File: config.mk
export PLATFORM = ihp-sg13g2
export DESIGN_NAME = soma_scheduler
export DESIGN_NICKNAME = d
export VERILOG_FILES = /design/src/rtl/soma_scheduler.sv
export SDC_FILE = /design/constraint.sdc
export NUM_CORES = 1
export LEC_CHECK = 0
export BUFFER_PORTS_ARGS = -buffer_cell sg13g2_buf_2
export CAP_MARGIN = 25
export CORE_MARGIN = 25
export CORE_UTILIZATION = 55
export CTS_BUF_LIST = sg13g2_buf_8
export DETAILED_ROUTE_END_ITERATION = 8
export GPL_TIMING_DRIVEN = 0
export PLACE_DENSITY = 0.95
export SLEW_MARGIN = 0
export SYNTH_ARGS = -nofsm -noshare
export SYNTH_HDL_FRONTEND = slang
export SYNTH_SLANG_ARGS = --single-unit
File: constraint.sdc
create_clock -name clk_soma -period 2.6 [get_ports clk_soma]
set_input_delay 0.39 -clock clk_soma [delete_from_list [all_inputs] [get_ports clk_soma]]
set_output_delay 0.39 -clock clk_soma [all_outputs]
set_load 0.005 [all_outputs]
File: src/rtl/soma_scheduler.sv
// soma_scheduler
//   Time-step sequencer for the soma datapath and its Vm memory. On each
//   tick_start it sweeps neurons 0..cfg_neuron_last: read Vm, capture the
//   datapath result, write Vm back, and emit a spike token if the neuron
//   fired. While idle it serves single-cycle host accesses to the Vm memory.
//
// Ports
//   clk_soma, rst         clock (rising edge), synchronous active-high reset
//   tick_start            pulse that begins a sweep
//   cfg_neuron_last       highest neuron index to update, sampled at accept
//   busy, tick_done       sweep in progress / one-cycle end-of-sweep pulse
//   tick_overrun          sticky: tick_start seen while busy
//   vm_re/vm_raddr        Vm read port (vm_rdata valid the following cycle)
//   vm_we/vm_waddr/wdata  Vm write port
//   dp_fire, dp_vm_next   datapath result, combinational from vm_rdata
//   spk_vld/addr/rdy      spike token valid/ready port
//   host_*                host Vm access port (req/gnt, rvld/rdata)
module soma_scheduler #(
  parameter int NNW = 12,
  parameter int VW  = 20
) (
  input  logic           clk_soma,
  input  logic           rst,
  input  logic           tick_start,
  input  logic [NNW-1:0] cfg_neuron_last,
  output logic           busy,
  output logic           tick_done,
  output logic           tick_overrun,
  output logic           vm_re,
  output logic [NNW-1:0] vm_raddr,
  input  logic [VW-1:0]  vm_rdata,
  input  logic           dp_fire,
  input  logic [VW-1:0]  dp_vm_next,
  output logic           vm_we,
  output logic [NNW-1:0] vm_waddr,
  output logic [VW-1:0]  vm_wdata,
  output logic           spk_vld,
  output logic [NNW-1:0] spk_addr,
  input  logic           spk_rdy,
  input  logic           host_req,
  input  logic           host_wr,
  input  logic [NNW-1:0] host_addr,
  input  logic [VW-1:0]  host_wdata,
  output logic           host_gnt,
  output logic           host_rvld,
  output logic [VW-1:0]  host_rdata
);

  typedef enum logic [2:0] {IDLE, RD, CAP, WR, SPK, DONE} state_t;

  state_t         state, state_nxt;
  logic [NNW-1:0] cnt, cnt_nxt;
  logic [NNW-1:0] last_q, last_nxt;
  logic           fire_q, fire_nxt;
  logic [VW-1:0]  vm_q, vm_nxt;
  logic           busy_nxt;
  logic           spk_vld_nxt;
  logic [NNW-1:0] spk_addr_nxt;
  logic           step;

  always_ff @(posedge clk_soma) begin
    if (rst) begin
      state        <= IDLE;
      cnt          <= '0;
      last_q       <= '0;
      fire_q       <= 1'b0;
      vm_q         <= '0;
      busy         <= 1'b0;
      spk_vld      <= 1'b0;
      spk_addr     <= '0;
      tick_overrun <= 1'b0;
      host_rvld    <= 1'b0;
    end else begin
      state        <= state_nxt;
      cnt          <= cnt_nxt;
      last_q       <= last_nxt;
      fire_q       <= fire_nxt;
      vm_q         <= vm_nxt;
      busy         <= busy_nxt;
      spk_vld      <= spk_vld_nxt;
      spk_addr     <= spk_addr_nxt;
      // busy is still high in DONE, so a tick_start there also counts
      if (tick_start && busy) tick_overrun <= 1'b1;
      host_rvld    <= host_gnt & ~host_wr;
    end
  end

  always_comb begin
    state_nxt    = state;
    cnt_nxt      = cnt;
    last_nxt     = last_q;
    fire_nxt     = fire_q;
    vm_nxt       = vm_q;
    busy_nxt     = busy;
    spk_vld_nxt  = spk_vld;
    spk_addr_nxt = spk_addr;
    step         = 1'b0;
    vm_re        = 1'b0;
    vm_raddr     = '0;
    vm_we        = 1'b0;
    vm_waddr     = '0;
    vm_wdata     = '0;
    tick_done    = 1'b0;
    host_gnt     = 1'b0;

    case (state)
      IDLE: begin
        if (tick_start) begin
          cnt_nxt   = '0;
          last_nxt  = cfg_neuron_last;
          busy_nxt  = 1'b1;
          state_nxt = RD;
        end else if (host_req) begin
          host_gnt = 1'b1;
          vm_we    = host_wr;
          vm_re    = ~host_wr;
          vm_waddr = host_addr;
          vm_raddr = host_addr;
          vm_wdata = host_wdata;
        end
      end
      RD: begin
        vm_re     = 1'b1;
        vm_raddr  = cnt;
        state_nxt = CAP;
      end
      CAP: begin
        fire_nxt  = dp_fire;
        vm_nxt    = dp_vm_next;
        state_nxt = WR;
      end
      WR: begin
        vm_we    = 1'b1;
        vm_waddr = cnt;
        vm_wdata = vm_q;
        if (fire_q) begin
          spk_vld_nxt  = 1'b1;
          spk_addr_nxt = cnt;
          state_nxt    = SPK;
        end else begin
          step = 1'b1;
        end
      end
      SPK: begin
        if (spk_rdy) begin
          spk_vld_nxt = 1'b0;
          step        = 1'b1;
        end
      end
      DONE: begin
        tick_done = 1'b1;
        busy_nxt  = 1'b0;
        state_nxt = IDLE;
      end
      default: state_nxt = IDLE;
    endcase

    // Compare before incrementing so a full-range sweep never wraps.
    if (step) begin
      if (cnt == last_q) begin
        state_nxt = DONE;
      end else begin
        cnt_nxt   = cnt + NNW'(1);
        state_nxt = RD;
      end
    end
  end

  assign host_rdata = host_rvld ? vm_rdata : '0;

endmodule

# Word-level counts from Yosys, hierarchy flattened
# Cells that the tools add are included.
# totals
regBits	64
latch_bits	0
mem_bits_rw	0
romBits	0
in_bits	91
output_inout_bits	84
wordCells	69
mem_count	0
# op_classes
addsub	1
mul	0
n_div	0
order_cmp	0
n_eq_ne	12
n_shift	0
n_mux	35
bitwise	2
n_reduce_logical	9
# ops
op	count
12-bit two-way mux	6
20-bit two-way mux	3
12-bit one-hot mux with 2 select lines	2
20-bit one-hot mux with 2 select lines	1
3-bit one-hot mux with 5 select lines	1
1-bit two-way mux	13
12-bit by 1-bit adder with 12-bit output, second input constant	1
12-bit == test	1
3-bit two-way mux	4
1-bit one-hot mux with 2 select lines	5
2-bit inequality test, second input constant	4
3-bit by 2-bit == test with 1-bit output, second input constant	2
3-bit == test, second input constant	2
3-bit inequality test, second input constant	2
2-bit AND reduction	3
3-bit AND reduction	2
2-bit nonzero test	2
3-bit by 1-bit == test with 1-bit output, second input constant	1
3-bit logical NOT	1
1-bit bitwise AND	1
1-bit logical AND	1
1-bit NOT	1

# Logic depth before layout (Yosys ltp)
# Gate-level depths: netlist (run 1).
# depth
word_depth	4
mapped_depth	9
depth_no_buf	5

# Worst setup path before layout (run 1)
# Ideal clock, no wire load.
# synth_path
path_type	input port to output port
from	input port tick_start
to	output port vm_waddr[1]
t_arrival_ns	1.001
required_ns	2.210
slack_ns	1.209
stages	6
n_path_buf	2
path_cell_list	nor4_1 -> and2_1 -> buf_2 -> buf_1 -> a22oi_1 -> inv_1
# synth_between
elab_chain_len	2
# synth_lines
element	line_no	source
start, declared	24	input logic tick_start,
12-bit two-way mux	108	if (tick_start) begin
12-bit one-hot mux with 2 select lines	106	case (state)
end, declared	35	output logic [NNW-1:0] vm_waddr,
# No other way between the ends.

# Worst setup path after layout (run 1)
# layout_path
from	register state[0]
to	output port vm_waddr[1]
# layout_between
elab_chain_len	2
elab_cells_between_ends	3
cone_classes	eq/ne: 1; mux: 1; reduce/logical: 1
# layout_lines
element	line_no	source
start, declared	51	state_t state, state_nxt;
start signal, assigned	74	state <= state_nxt;
3-bit by 2-bit == test with 1-bit output or 3-bit logical NOT (tied branches)	106	
12-bit one-hot mux with 2 select lines *	106	
# Every way passes the cells marked *; elsewhere a longest branch is shown, timed or not.

==> metrics.yaml, run 1 <==
criticalPathCategory: "reg2out"
whs_endpoint: "tick_overrun"
skew_ns: 0.00557
crit_top_cell: "buf_1"
numPortBuffers: 173
finalWeightedCongestion: 0.658
p_per_area_mw_per_mm2: 276
worst_slew_pin_slew_ns: 0.255
ys_seq_elements: 64
fmaxAchievable_ghz: 0.438
hold_buffers: 0
synth_area_sq_mm: 0.00679
ios: 175
vias_per_cell: 5.66
grt_max_degree: 17
cp_max_fo: 8
final_hold_viol_count: 0
end_kind: "output port"
nets: 859
cts_buffers: 17
violations: "max-fanout violations"
drv_fanout: 1
yosysWarnings: 1
slew_headroom_pct: 89.8
antennaDiodeCount: 0
via_count: 4332
clock_sinks: 64
die_width_um: 161
wire_per_inst_um: 27.2
area_growth_pct: 39.3
min_from: "tick_overrun"
ir_worst_vdd_v: 0.00532
drive_above_1_share_pct: 27.7
tns_ns: 0
crit_required_ns: 2.21
critPathLaunchType: "flop"
first_pass_iters: 4
hp-class: "reg2reg"
antenna_found_initial: 0
hold-path-cell-count: 2
cp_slowest_stage_delay_ns: 0.21
cp_cell_sequence: "buf_8, buf_1, nor4_1, and2_1, buf_2, buf_1, buf_1, buf_1, a22oi_1, inv_1, buf_2"
period_share_pct: 87.7
core-area_sq_mm: 0.0117
yosysUniqueCellTypes: 29
cts-resized-gates: 0
fp-row-count: 28
period_needed_ns: 2.28
ant_nets: 0
synth-main-ff-cell: "dfrbpq_1"
cts_htree_levels: 4
ys_seq_area_share_pct: 46.2
finalSetupViolCount: 0
start_util_pct: 58.1
syn_area_per_cell_sq_um: 14.1
setup_slack_ns: 0.319
drc: 0
drv_slew: 0
grt_pass1_vias: 4159
drt_iter0_markers: 359
rsz0062_at_grt: "no"
slowest_stage: "nor4_1"
path_clk_slew_ns: 0.03
grt_pass1_wl_um: 30400
postCtsSetupRepairBufs: 0
synthCells: 480
post-place-ws_ns: 0.597
grt_use_total_pct: 10.6
grt-ovfl-total: 0
crit_family: "buffers and inverters"
worstRegToRegCells: 12
taps: 0
status: "finished with violations"
die_area_sq_mm: 0.0259
crit_buf_inv: 8
cts_tree: "done"
cp.arrival_ns: 1.89
drv_cap: 0
clk_latency_ns: 0.22
r2r_slack_ns: 0.83
wl_um: 20800
dp_hpwl_um: 17100
r2r_end: "spk_addr[11]"
leakage_nw: 207
clockRootBuffer: "buf_8"
r2r_start: "state[2]"
die_h_um: 161
cts_buffer_depth: 2
==> kinds of logic after synthesis <==
group | share of synthesized area [%]
AO/OA/AOI/OAI | 15.4
other | 0.107
flip-flops | 46.2
buffers and inverters | 10.0
AND/OR/NAND/NOR | 23.4
XOR/XNOR | 2.78
multiplexers | 2.14
==> state kept, by name (all words and copies together) (netlist names) <==
| signal | flops |
|---|---|
| vm_q | 20 |
| cnt | 12 |
| last_q | 12 |
| spk_addr | 12 |
| state | 3 |
| busy | 1 |
| fire_q | 1 |
| host_rvld | 1 |
| spk_vld | 1 |
| tick_overrun | 1 |
==> how the worst max path moves through the flow <==
stage | cells past startpoint | to | slack, ns | start
after floorplan | 6 | vm_waddr[1] | 1.21 | tick_start
after global placement | 8 | vm_waddr[6] | 0.83 | tick_start
after detailed placement | 10 | vm_waddr[6] | 0.60 | tick_start
after CTS | 11 | vm_waddr[1] | 0.32 | state[0]
after global routing | 11 | vm_waddr[1] | 0.16 | state[0]
final | 11 | vm_waddr[1] | 0.32 | state[0]
==> layout by cell type (no fill, tap or decap), types with 2 or more instances in the layout <==
| master | count |
|---|---|
| buf_8 | 18 |
| nor4_1 | 4 |
| buf_2 | 188 |
| nor2_1 | 16 |
| nand2_1 | 96 |
| mux2_1 | 8 |
| xor2_1 | 12 |
| nand3_1 | 9 |
| buf_4 | 3 |
| nor3_1 | 6 |
| nand2b_1 | 7 |
| nand4_1 | 5 |
| a21o_1 | 3 |
| tiehi | 64 |
| a21oi_1 | 55 |
| and2_1 | 34 |
| a22oi_1 | 45 |
| o21ai_1 | 2 |
| nor2b_1 | 9 |
| inv_1 | 50 |
| dfrbpq_1 | 64 |
| buf_1 | 61 |
==> metal layers <==
layer	track usage, %	wire (um)	vias to the layer above
Metal2	27.1	10500	1976
Metal5	0	33	-
Metal3	16.1	9050	229
Metal4	0.399	1310	4
Metal1	-	-	2123
==> through the flow <==
step	cells	area (sq um)	util, %	power [mW]	hold WS, ns
2_1_floorplan	543	7240	-	1.68	0.269
3_3_place_gp	716	8810	75.4	1.82	0.270
3_5_place_dp	748	9040	77.4	1.87	0.280
4_1_cts	765	9450	80.8	2.61	0.287
5_1_grt	766	9450	80.9	2.71	0.311
6_report	766	9450	80.9	2.61	0.284
==> layout make-up <==
cell class	count	area, sq um
flip-flops and latches	64	3140
multi-input cells	318	2960
fillers	485	2230
repair buffers	206	1810
tie cells	64	464
plain buffers	47	406
clock buffers	17	401
inverters	50	272
==> cells in the mapped netlist (all sizes together), types with 2 or more instances <==
cell     n  area share (%)
nand2   96              10
dfrbpq  64              46
a21oi   55             7.4
inv     50             4.0
buf     47             6.0
a22oi   45             7.2
and2    34             4.5
nor2    17             1.9
xor2    12             2.6
nor2b   10             1.4
nand3    9             1.2
mux2     8             2.1
nand2b   7            0.94
nor3     6            0.80
nand4    5            0.80
nor4     5            0.96
a21o     3            0.56
o21ai    2            0.27
==> power breakdown <==
group	internal [mW]	total, mW	switching (mW)
registers	1.42	1.44	0.0223
clock network	0.474	0.741	0.267
logic	0.185	0.431	0.247
==> tightest hold or removal path, delay by kind of cell, from the launching register on <==
kind | cells | cell delay, ns
and+or+nand+nor | 1 | 0.03
AOI/OAI and AO/OA | 1 | 0.05
DFF | 1 | 0.18
No activity file was read; power rests on OpenSTA's default activity.
==> inputs of run 2 (changes only) <==
--- a/config.mk
+++ b/config.mk
@@ -7,8 +7,10 @@
 export LEC_CHECK = 0
 export BUFFER_PORTS_ARGS = -buffer_cell sg13g2_buf_2
 export CAP_MARGIN = 25
+export CELL_PAD_IN_SITES_DETAIL_PLACEMENT = 2
+export CELL_PAD_IN_SITES_GLOBAL_PLACEMENT = 2
 export CORE_MARGIN = 25
-export CORE_UTILIZATION = 55
+export CORE_UTILIZATION = 32
 export CTS_BUF_LIST = sg13g2_buf_8
 export DETAILED_ROUTE_END_ITERATION = 8
 export GPL_TIMING_DRIVEN = 0
==> metrics.yaml, run 2 (synthesized netlist as in run 1, its figures left out) <==
status: "finished with violations"
violations: "max-fanout violations"
period_needed_ns: 2.40
slew_headroom_pct: 87.9
via_count: 4494
grt_max_degree: 17
antenna_found_initial: 0
drc: 0
numPortBuffers: 173
postPlaceCellArea_sq_mm: 0.00904
cts_htree_levels: 4
slowest_stage: "buf_1"
crit_top_cell: "buf_1"
ios: 175
leakage_nw: 738
wl_um: 27500
ant_nets: 0
drt_iter0_markers: 352
regMostFlops: "vm_q"
power.total_mw: 2.69
nets: 859
die_width_um: 196
grt_use_total_pct: 9.47
start_util_pct: 32.6
drv_cap: 0
first_pass_iters: 5
wl_metal4_um: 1080
finalSetupViolCount: 0
wl_metal2_um: 15700
final_cell_area_sq_mm: 0.00945
worst_slew_pin_slew_ns: 0.304
die_h_um: 196
p_per_area_mw_per_mm2: 284
die_area_sq_mm: 0.0383
grt_pass1_wl_um: 39700
postCtsSetupRepairBufs: 0
crit_required_ns: 2.21
cp_cell_sequence: "buf_8, buf_1, nor4_1, and2_1, buf_2, buf_1, buf_1, buf_1, a22oi_1, inv_1, buf_2"
cts_buffer_depth: 2
area_growth_pct: 39.3
drv_slew: 0
fin_util_pct: 45.4
end_kind: "output port"
drive_above_1_share_pct: 27.8
cp.arrival_ns: 2.01
final_cell_mix: "buf_2 (189), nand2_1 (96), dfrbpq_1 (64), tiehi (64), buf_1 (60)"
clock_sinks: 64
dp_hpwl_um: 21300
final_common_cell: "buf_2"
metal3_length_um: 10700
cp_max_fo: 8
largest_register_ffs: 20
tns_ns: 0
clk_latency_ns: 0.23
cts_tree: "done"
grt_pass1_vias: 4693
cp_slowest_stage_delay_ns: 0.23
finalWeightedCongestion: 0.618
rsz0062_at_grt: "no"
ir_worst_vdd_v: 0.00584
clockRootBuffer: "buf_8"
fmaxAchievable_ghz: 0.416
antennaDiodeCount: 0
core-area_sq_mm: 0.0208
final_hold_viol_count: 0
wire_per_inst_um: 35.9
criticalPathCategory: "reg2out"
grt-ovfl-total: 0
critPathLaunchType: "flop"
drv_fanout: 1
hp-class: "reg2reg"
taps: 0
fp-row-count: 38
period_share_pct: 92.4
cts_buffers: 17
path_clk_slew_ns: 0.03
vias_per_cell: 5.87
skew_ns: 0.00971
-- run 2: final timing paths --
path / from / end / slack, ns / depth (start not counted)
worst min-delay path: spk_addr[7] / spk_addr[7] / 0.30 / 2
worst max-delay path: state[0] / vm_wdata[1] / 0.20 / 11
worst max register to register: cnt[6] / state[2] / 0.72 / 10
worst min register to register: spk_addr[7] / spk_addr[7] / 0.30 / 2
-- run 2: per-stage QoR --
stage,worst slack (ns),instances,hold WS (ns)
2_1_floorplan,1.21,543,0.269
3_3_place_gp,0.752,716,0.273
3_5_place_dp,0.431,748,0.291
4_1_cts,0.100,765,0.300
5_1_grt,0.0967,766,0.300
6_report,0.197,766,0.299
-- run 2: routing by layer --
layer	vias up	track usage, %	share of wire, %
Metal2	2234	26.0	57
Metal5	-	0	0
Metal1	2123	-	-
Metal3	137	13.0	39
Metal4	0	0.388	3.9
-- run 2: power by group --
part | switching (mW) | total, mW | internal [mW]
Clock | 0.298 | 0.773 | 0.475
Combinational | 0.285 | 0.470 | 0.185
Sequential | 0.0274 | 1.44 | 1.42
Total | 0.610 | 2.69 | 2.08
-- run 2: timing repair --
item | 4_1_cts | 5_1_grt
hold buffers | 0 | 0
gates resized for setup | 0 | 1
endpoints found under the setup margin | 0 | 2
-- run 2: area by class of cell --
type / count / area [sq um]
Buffer: 47 / 406
Clock buffer: 17 / 401
Fill cell: 1447 / 11400
Inverter: 50 / 272
Multi-Input combinational cell: 318 / 2960
Sequential cell: 64 / 3140
Tie cell: 64 / 464
Timing Repair Buffer: 206 / 1810
-- run 2: worst max-delay path, delay by kind of cell, from the launching register on --
kind            cells  cell delay, ns
compound gates      1            0.13
flops               1            0.19
buf+inv             8            1.10
simple gates        2            0.38
==> inputs of run 3 (changes only) <==
--- a/config.mk
+++ b/config.mk
@@ -9,7 +9,7 @@
 export CAP_MARGIN = 25
 export CELL_PAD_IN_SITES_DETAIL_PLACEMENT = 2
 export CELL_PAD_IN_SITES_GLOBAL_PLACEMENT = 2
-export CORE_MARGIN = 25
+export CORE_MARGIN = 20
 export CORE_UTILIZATION = 32
 export CTS_BUF_LIST = sg13g2_buf_8
 export DETAILED_ROUTE_END_ITERATION = 8
==> metrics.yaml, run 3 (synthesized netlist as in run 1, its figures left out) <==
grt-ovfl-total: 0
hold_buffers: 0
drv_slew: 0
cp_max_fo: 8
die_area_sq_mm: 0.0345
leakage_nw: 706
final_hold_viol_count: 0
drive_above_1_share_pct: 27.7
clock_sinks: 64
grt_use_total_pct: 9.34
dpl.cell_count: 747
core-area_sq_mm: 0.0203
numPortBuffers: 173
die_h_um: 186
status: "finished with violations"
largest_register_ffs: 20
p_per_area_mw_per_mm2: 280
dp_hpwl_um: 20000
grt_max_degree: 17
cts_htree_levels: 4
cts-resized-gates: 0
first_pass_iters: 4
skew_ns: 0.00695
via_count: 4181
ant_nets: 0
taps: 0
slew_headroom_pct: 87.4
crit_required_ns: 2.21
wl_um: 24000
cts_tree: "done"
critPathLaunchType: "flop"
area_growth_pct: 39.3
finalSetupViolCount: 0
start_util_pct: 33.4
final_cell_mix: "buf_2 (188), nand2_1 (96), dfrbpq_1 (64), tiehi (64), buf_1 (61)"
drt_iter0_markers: 165
nets: 859
n_fill_cell: 1439
period_share_pct: 92.4
drv_fanout: 1
antennaDiodeCount: 0
ir_worst_vdd_v: 0.00956
rsz0062_at_grt: "no"
grt_pass1_vias: 4530
regMostFlops: "vm_q"
ios: 175
postCtsSetupRepairBufs: 0
cts_buffer_depth: 2
criticalPathCategory: "reg2out"
drv_cap: 0
tns_ns: 0
clk_latency_ns: 0.23
cp.arrival_ns: 2.01
layout.cells.non_filler: 766
clockRootBuffer: "buf_8"
hp-class: "reg2reg"
end_kind: "output port"
final_common_cell: "buf_2"
worst_slew_pin_slew_ns: 0.316
whs_ns: 0.285
vias_per_cell: 5.46
violations: "max-fanout violations"
finalWeightedCongestion: 0.523
cts_buffers: 17
die_width_um: 186
path_clk_slew_ns: 0.03
period_needed_ns: 2.40
grt_pass1_wl_um: 35200
fmaxAchievable_ghz: 0.416
drc: 0
fp-row-count: 37
wire_per_inst_um: 31.3
antenna_found_initial: 0
==> run 3: cell count changes in the layout (fill, tap and decap cells not counted) <==
cell / change
buf_1: +1
buf_2: -1
==> run 3: through the flow <==
step	area, sq um	utilization (%)	power (mW)	worst slack [ns]
global placement	8810	43.3	1.84	0.753
finish	9450	46.5	2.65	0.198
global route	9450	46.5	2.75	0.0426
floorplan	7240	-	1.68	1.21
CTS	9440	46.4	2.65	0.183
detailed placement	9040	44.4	1.90	0.462
==> run 3: layer usage <==
metal / vias to the layer above / GRT usage, % / part of all wire [%] / routed length [um]
Metal5: - / 0 / 0.0083 / 2
Metal3: 74 / 13.8 / 43 / 10400
Metal2: 1977 / 24.5 / 54 / 13000
Metal1: 2128 / - / - / -
Metal4: 2 / 0.289 / 2.4 / 574
==> run 3: cell type report <==
| class | instances | area, sq um | share of cell area (%) |
|---|---|---|---|
| tie cells | 64 | 464 | 4.91 |
| inverters | 50 | 272 | 2.88 |
| multi-input cells | 318 | 2960 | 31.4 |
| clock buffers | 17 | 401 | 4.24 |
| flip-flops and latches | 64 | 3140 | 33.2 |
| plain buffers | 47 | 406 | 4.30 |
| repair buffers | 206 | 1810 | 19.1 |
==> run 3: where the power goes <==
part	total [mW]	internal, mW	switching [mW]
clock	0.751	0.474	0.276
combinational	0.455	0.185	0.270
sequential	1.44	1.42	0.0245
==> run 3: critical path, cell delays in order, from the launching register on <==
cell and delay (ns):
dfrbpq_1 0.20, buf_8 0.09, buf_1 0.15, nor4_1 0.24, and2_1 0.16, buf_2 0.11
buf_1 0.20, buf_1 0.16, buf_1 0.20, a22oi_1 0.14, inv_1 0.06, buf_2 0.08
==> run 3: worst paths after layout <==
path | start | end | slack [ns] | cells past startpoint
setup / recovery | state[0] | vm_wdata[4] | 0.20 | 11
hold / removal | tick_overrun | tick_overrun | 0.28 | 2
setup reg to reg | state[2] | spk_addr[7] | 0.77 | 12
hold reg to reg | tick_overrun | tick_overrun | 0.28 | 2
